File: config.mk
export PLATFORM = asap7
export DESIGN_NAME = fc2_bias_adder
export DESIGN_NICKNAME = d
export VERILOG_FILES = /design/src/rtl/fc2_bias_adder_pkg.sv /design/src/rtl/fc2_bias_sat_add.sv /design/src/rtl/fc2_bias_adder.sv
export SDC_FILE = /design/constraint.sdc
export NUM_CORES = 2
export LEC_CHECK = 0
export BUFFER_PORTS_ARGS = -buffer_cell BUFx2_ASAP7_75t_R
export CELL_PAD_IN_SITES_DETAIL_PLACEMENT = 0
export CELL_PAD_IN_SITES_GLOBAL_PLACEMENT = 1
export CORE_MARGIN = 1
export CORE_UTILIZATION = 40
export CORNER = WC
export DETAILED_ROUTE_END_ITERATION = 10
export PLACE_DENSITY = 0.77
export SETUP_SLACK_MARGIN = 20.0
export SYNTH_ARGS = -nofsm -noshare
export SYNTH_HDL_FRONTEND = slang
export SYNTH_SLANG_ARGS = --single-unit
File: constraint.sdc
# times in ps, capacitances in fF
create_clock -name clk -period 810 [get_ports clk]
set_input_delay 0 -clock clk [delete_from_list [all_inputs] [get_ports clk]]
set_output_delay 0 -clock clk [all_outputs]
set_load 0.5 [all_outputs]
File: src/rtl/fc2_bias_adder_pkg.sv
// Shared constants and FSM encoding for the FC2 bias adder.
// Latency: n/a (declarations only).
// Backpressure: n/a.
package fc2_bias_adder_pkg;

    // Geometry of the FC2 output stage (outputs per batch, batches per inference).
    localparam int FC2_N_LANE  = 16;
    localparam int FC2_N_BATCH = 2;
    // Lane widths: signed bias, signed accumulator, signed saturated output.
    localparam int FC2_W_BIAS  = 34;
    localparam int FC2_W_ACC   = 34;
    localparam int FC2_W_OUT   = 32;
    // Bias ROM address width (one word per batch).
    localparam int FC2_W_ADDR  = 1;

    // FSM encoding, kept as plain constants for compatibility with older tools.
    typedef logic [1:0] state_t;
    localparam state_t S_FETCH = 2'd0;
    localparam state_t S_LATCH = 2'd1;
    localparam state_t S_WAIT  = 2'd2;
    localparam state_t S_OUT   = 2'd3;

endpackage

File: src/rtl/fc2_bias_sat_add.sv
// One lane: signed accumulator + signed bias, saturated to the output width.
// Latency: purely combinational.
// Backpressure: none (no state).
module fc2_bias_sat_add
    import fc2_bias_adder_pkg::*;
#(
    parameter int W_A = FC2_W_ACC,
    parameter int W_B = FC2_W_BIAS,
    parameter int W_O = FC2_W_OUT
) (
    input  logic [W_A-1:0] acc,
    input  logic [W_B-1:0] bias,
    output logic [W_O-1:0] sum_sat
);

    // One guard bit above the wider operand so the raw sum can never wrap.
    localparam int W_S = ((W_A > W_B) ? W_A : W_B) + 1;

    logic signed [W_S-1:0] acc_x;
    logic signed [W_S-1:0] bias_x;
    logic signed [W_S-1:0] sum;
    logic signed [W_S-1:0] max_v;
    logic signed [W_S-1:0] min_v;

    assign acc_x  = W_S'($signed(acc));
    assign bias_x = W_S'($signed(bias));
    assign sum    = acc_x + bias_x;
    assign max_v  = W_S'({1'b0, {(W_O-1){1'b1}}});
    assign min_v  = ~max_v;

    // Clamp the full-precision sum into the signed output range.
    always_comb begin
        sum_sat = sum[W_O-1:0];
        if (sum > max_v) begin
            sum_sat = max_v[W_O-1:0];
        end else if (sum < min_v) begin
            sum_sat = min_v[W_O-1:0];
        end
    end

endmodule

File: src/rtl/fc2_bias_adder.sv
// Fetches the per-batch bias word from the FC2 bias ROM and adds it lane-wise, saturated, to the MAC accumulators.
// Latency: ROM read, latch, then result registered one cycle after the acc handshake (min 4 cycles per batch).
// Backpressure: result held stable until out_ready; acc_ready only in S_WAIT, so upstream stalls while a result is pending.
module fc2_bias_adder
    import fc2_bias_adder_pkg::*;
#(
    parameter int N_LANE  = FC2_N_LANE,
    parameter int N_BATCH = FC2_N_BATCH,
    parameter int W_BIAS  = FC2_W_BIAS,
    parameter int W_ACC   = FC2_W_ACC,
    parameter int W_OUT   = FC2_W_OUT,
    parameter int W_ADDR  = FC2_W_ADDR
) (
    input  logic                      clk,
    input  logic                      rstn,
    input  logic                      flush,
    output logic [W_ADDR-1:0]         rom_aa,
    output logic                      rom_cena,
    input  logic [N_LANE*W_BIAS-1:0]  rom_qa,
    input  logic                      acc_valid,
    output logic                      acc_ready,
    input  logic [N_LANE*W_ACC-1:0]   acc_data,
    output logic                      out_valid,
    input  logic                      out_ready,
    output logic [N_LANE*W_OUT-1:0]   out_data,
    output logic                      out_last
);

    state_t                     state;
    logic [W_ADDR-1:0]          batch_cnt;
    logic [N_LANE*W_BIAS-1:0]   bias_reg;
    logic [N_LANE*W_OUT-1:0]    sat_sum;
    logic                       is_last;

    assign is_last   = (batch_cnt == W_ADDR'(N_BATCH - 1));
    // Outputs decode from state only, so no input reaches an output combinationally.
    assign rom_aa    = batch_cnt;
    assign rom_cena  = (state != S_FETCH);
    assign acc_ready = (state == S_WAIT);

    // Lane 0 sits in the MSBs of every packed vector.
    for (genvar i = 0; i < N_LANE; i++) begin : g_lane
        fc2_bias_sat_add #(
            .W_A (W_ACC),
            .W_B (W_BIAS),
            .W_O (W_OUT)
        ) u_sat_add (
            .acc     (acc_data[(N_LANE-1-i)*W_ACC +: W_ACC]),
            .bias    (bias_reg[(N_LANE-1-i)*W_BIAS +: W_BIAS]),
            .sum_sat (sat_sum[(N_LANE-1-i)*W_OUT +: W_OUT])
        );
    end

    // Batch sequencing: fetch, latch bias, wait for accumulators, drain result.
    always_ff @(posedge clk or negedge rstn) begin
        if (!rstn) begin
            state     <= S_FETCH;
            batch_cnt <= '0;
        end else if (flush) begin
            state     <= S_FETCH;
            batch_cnt <= '0;
        end else begin
            case (state)
                S_FETCH: state <= S_LATCH;
                S_LATCH: state <= S_WAIT;
                S_WAIT:  if (acc_valid) state <= S_OUT;
                S_OUT: begin
                    if (out_ready) begin
                        state     <= S_FETCH;
                        batch_cnt <= is_last ? '0 : batch_cnt + 1'b1;
                    end
                end
                default: state <= S_FETCH;
            endcase
        end
    end

    // Capture the ROM word the cycle after the read was issued.
    always_ff @(posedge clk or negedge rstn) begin
        if (!rstn) begin
            bias_reg <= '0;
        end else if (state == S_LATCH) begin
            bias_reg <= rom_qa;
        end
    end

    // Result register: loads on the acc handshake, clears valid on drain or flush.
    always_ff @(posedge clk or negedge rstn) begin
        if (!rstn) begin
            out_valid <= 1'b0;
            out_data  <= '0;
            out_last  <= 1'b0;
        end else if (flush) begin
            out_valid <= 1'b0;
            out_last  <= 1'b0;
        end else if ((state == S_WAIT) && acc_valid) begin
            out_valid <= 1'b1;
            out_data  <= sat_sum;
            out_last  <= is_last;
        end else if ((state == S_OUT) && out_ready) begin
            out_valid <= 1'b0;
        end
    end

endmodule

==> reports/metrics.yaml <==
synth:
  async_reset_ff_share_pct: 100.0
  postSynthCellCount: 9012
  yosys.area_share.adder_pct: 3.782
  ys_top_cells_by_area: "DFFASRHQNx1 33%, XNOR2x2 9.7%, AO21x1 7.6%"
  yosys.area_share.simple_pct: 17.59
  synth-xor-area-share_pct: 13.19
  synth_compound_area_share_pct: 25.63
  synth_top_area_share_pct: 33.43
  yosysUniqueCellTypes: 50
  ys_warn_count: 1
  ys_ff_latch: 1061
  syn_area_sq_um: 1203
  ys.flop_type: "DFFASRHQNx1"
  synth_comb_area_leader: "compound AO/OA/AOI/OAI gates"
  yosysSeqAreaShare_pct: 33.43
  syn_area_per_cell_sq_um: 0.1335
  yosysTopAreaCell: "DFFASRHQNx1"
min_path:
  min_path_type: "primary input to register"
  worstHoldStart: "flush"
  hold_path_end: "state[0]$_DFFE_PN0P_"
  holdPathStages: 5
worst_setup_path:
  path_cells: "OA211x2, OR4x1, AOI221x1, AO211x2, AO31x2, NOR2x1, OR3x1, OA211x2, MAJx2, FAx1, AND3x1, AO31x2, BUFx6f, BUFx12f, NAND2x1, AOI22x1"
  startpoint_type: "register"
  r2r-start: "bias_reg[511]$_DFFE_PN0P_"
  critPathMaxStageDelay_ps: 111
  critPathKind: "register to register"
  rr_worst_depth: 16
  slowest_stage: "DFFASRHQNx1"
  worstReg2RegEnd: "out_data[480]$_DFFE_PN0P_"
  critPathArrivalTime_ps: 1018
  path_max_fanout: 8
  critPathCaptureType: "register"
  crit_required_ps: 932
  reg2reg_slack_ps: -86
clock_tree:
  clk_pin_slew_ps: 23
  cts-root-buf: "BUFx16f"
  cts.sinks: 1061
  cts_max_path_buffers: 4
  clk_latency_ps: 166
  tritoncts: "built"
  cts_max_level: 3
  cts_buffers: 76
placement:
  gp_congestion: 0.6596
  postPlaceCellArea_sq_um: 1428
  dpl.cell_count: 12801
  io_buffers: 1609
  hpwlAfterDp_microns: 35790
global_route:
  grt_max_degree: 84
  grt_usage_pct: 15.65
  first_global_vias: 101284
  grt_overflow: 0
  grt_pass1_wl_microns: 61890
layout:
  final_cell_mix: "6751 x BUFx2, 1230 x INVx1, 1061 x DFFASRHQNx1, 1061 x TIEHIx1, 1043 x AO21x1"
  final_common_cell: "BUFx2"
  insertedDiodeCount: 0
  instances_no_fill: 17475
  fillers: 14877
  synthToLayoutAreaGrowth_pct: 50.70
  design_area_sq_um: 1813
  final_nets: 17936
  largest_register_ffs: 544
  drive_above_1_share_pct: 60.56
timing:
  min_period_ps: 895.6
  finalCritPeriodShare_pct: 110.6
  fin_skew_ps: 14.96
  slew_viol_final: 0
  relSlewSlack_pct: 6.962
  fmax_mhz: 1117
  worst_slack_ps: -85.56
  finalHoldViolations: 0
  final.setup.tns_ps: -18164
  setup_viol: 460
  tightest_slew_ps: 297.7
  rsz0062_at_grt: "true"
power_and_ir_drop:
  finalPower_mw: 8.598
  power.density_nw_per_um2: 4742
  p_leak_nw: 19400
  peakVddDrop_uv: 2640
flow_run:
  drv_cap: 0
detailed_routing:
  drc_errors: 0
  dr.first_iter.drc_count: 2319
  vias_per_cell: 7.116
  routed_wl_microns: 47260
  vias: 124347
  dr.pass1.iters: 6
  post_drt_wl_per_cell_microns: 2.704
  antenna_left: 0
outcome:
  status: "finished, violations left"
  violations: "setup timing"
floorplanning:
  dieHeight_microns: 56.84
  die-area_sq_um: 3231
  initial_utilization_pct: 40.24
  coreArea_sq_um: 2989
  row_count: 202
  ios: 1610
  die_w_microns: 56.84
-- power by group --
part           internal (mW)  total, mW  switching (mW)
clock network          0.836       1.34           0.503
registers               1.77       2.11           0.336
logic                   2.83       5.15            2.30
-- stage by stage --
stage               hold WS [ps]  utilization [%]  setup WS [ps]
finish                     2.464            60.65         -85.56
global route             -0.3408            60.65         -108.6
CTS                       -83.16            55.84         -61.76
detailed placement         21.47            47.76         -79.50
global placement           22.74            47.76         -68.31
floorplan                 -28.25                -         -58.98
-- synthesized netlist by cell type, types with 238 or more instances --
| library cell | instances |
|---|---|
| AND2x2 | 646 |
| AO21x1 | 1046 |
| AOI22x1 | 257 |
| BUFx2 | 238 |
| DFFASRHQNx1 | 1061 |
| INVx1 | 1232 |
| MAJx2 | 297 |
| NAND2x1 | 469 |
| NOR2x1 | 644 |
| OA211x2 | 287 |
| OA21x2 | 423 |
| XNOR2x2 | 731 |
| XOR2x2 | 256 |
-- worst max-delay path by stage --
stage	from	to	slack (ps)	depth (start not counted)
after global placement	bias_reg[445]$_DFFE_PN0P_	out_data[438]$_DFFE_PN0P_	-68	16
after CTS	bias_reg[307]$_DFFE_PN0P_	out_data[315]$_DFFE_PN0P_	-62	17
after detailed placement	bias_reg[443]$_DFFE_PN0P_	out_data[438]$_DFFE_PN0P_	-79	16
after global routing	bias_reg[511]$_DFFE_PN0P_	out_data[480]$_DFFE_PN0P_	-109	16
after floorplan	bias_reg[307]$_DFFE_PN0P_	out_data[289]$_DFFE_PN0P_	-59	18
final	bias_reg[511]$_DFFE_PN0P_	out_data[480]$_DFFE_PN0P_	-86	16
-- critical path, delay by kind of cell (launching register included) --
kind | cells | cell delay, ps
fa+ha+maj | 2 | 115
flops | 1 | 111
compound gates | 7 | 342
simple gates | 5 | 212
buf+inv | 2 | 65
-- routing by layer --
layer  share of wire (%)  routed length [microns]  GRT usage [%]
M2                    30                    14300          32.26
M3                    48                    22740          31.03
M4                    15                     7237          7.645
M5                   6.1                     2883          6.105
M6                  0.10                       49         0.1197
M7                 0.099                       47        0.05622
-- cells by family (layout without fill, tap and decap cells) --
kind of cell | after synthesis | in the layout
other | 1 | 1061
and+or+nand+nor | 2372 | 2372
AOI/OAI and AO/OA | 2734 | 2735
DFF | 1061 | 1061
buffers and inverters | 1526 | 8320
xor gates and xnor gates | 989 | 989
adders and majority gates | 329 | 329
-- layout make-up --
cell class              count  area [sq um]  area share [%]
clock buffers             105         37.73           2.081
clock inverters            29         3.849          0.2123
inverters                1236         54.18           2.988
multi-input cells        6425         730.8           40.31
flip-flops and latches   1061         402.2           22.19
well taps                 608         17.73          0.9779
tie cells                1061         46.41           2.560
repair buffers           6950         520.1           28.69
-- what timing repair did --
action,4_1_cts,5_1_grt
gates cloned,14,22
hold buffers,2600,1815
pin swaps,104,117
setup buffers,36,55
endpoints found under the setup margin,489,496
endpoints found under the hold margin,1759,852
(Power assumes the default switching activity.)
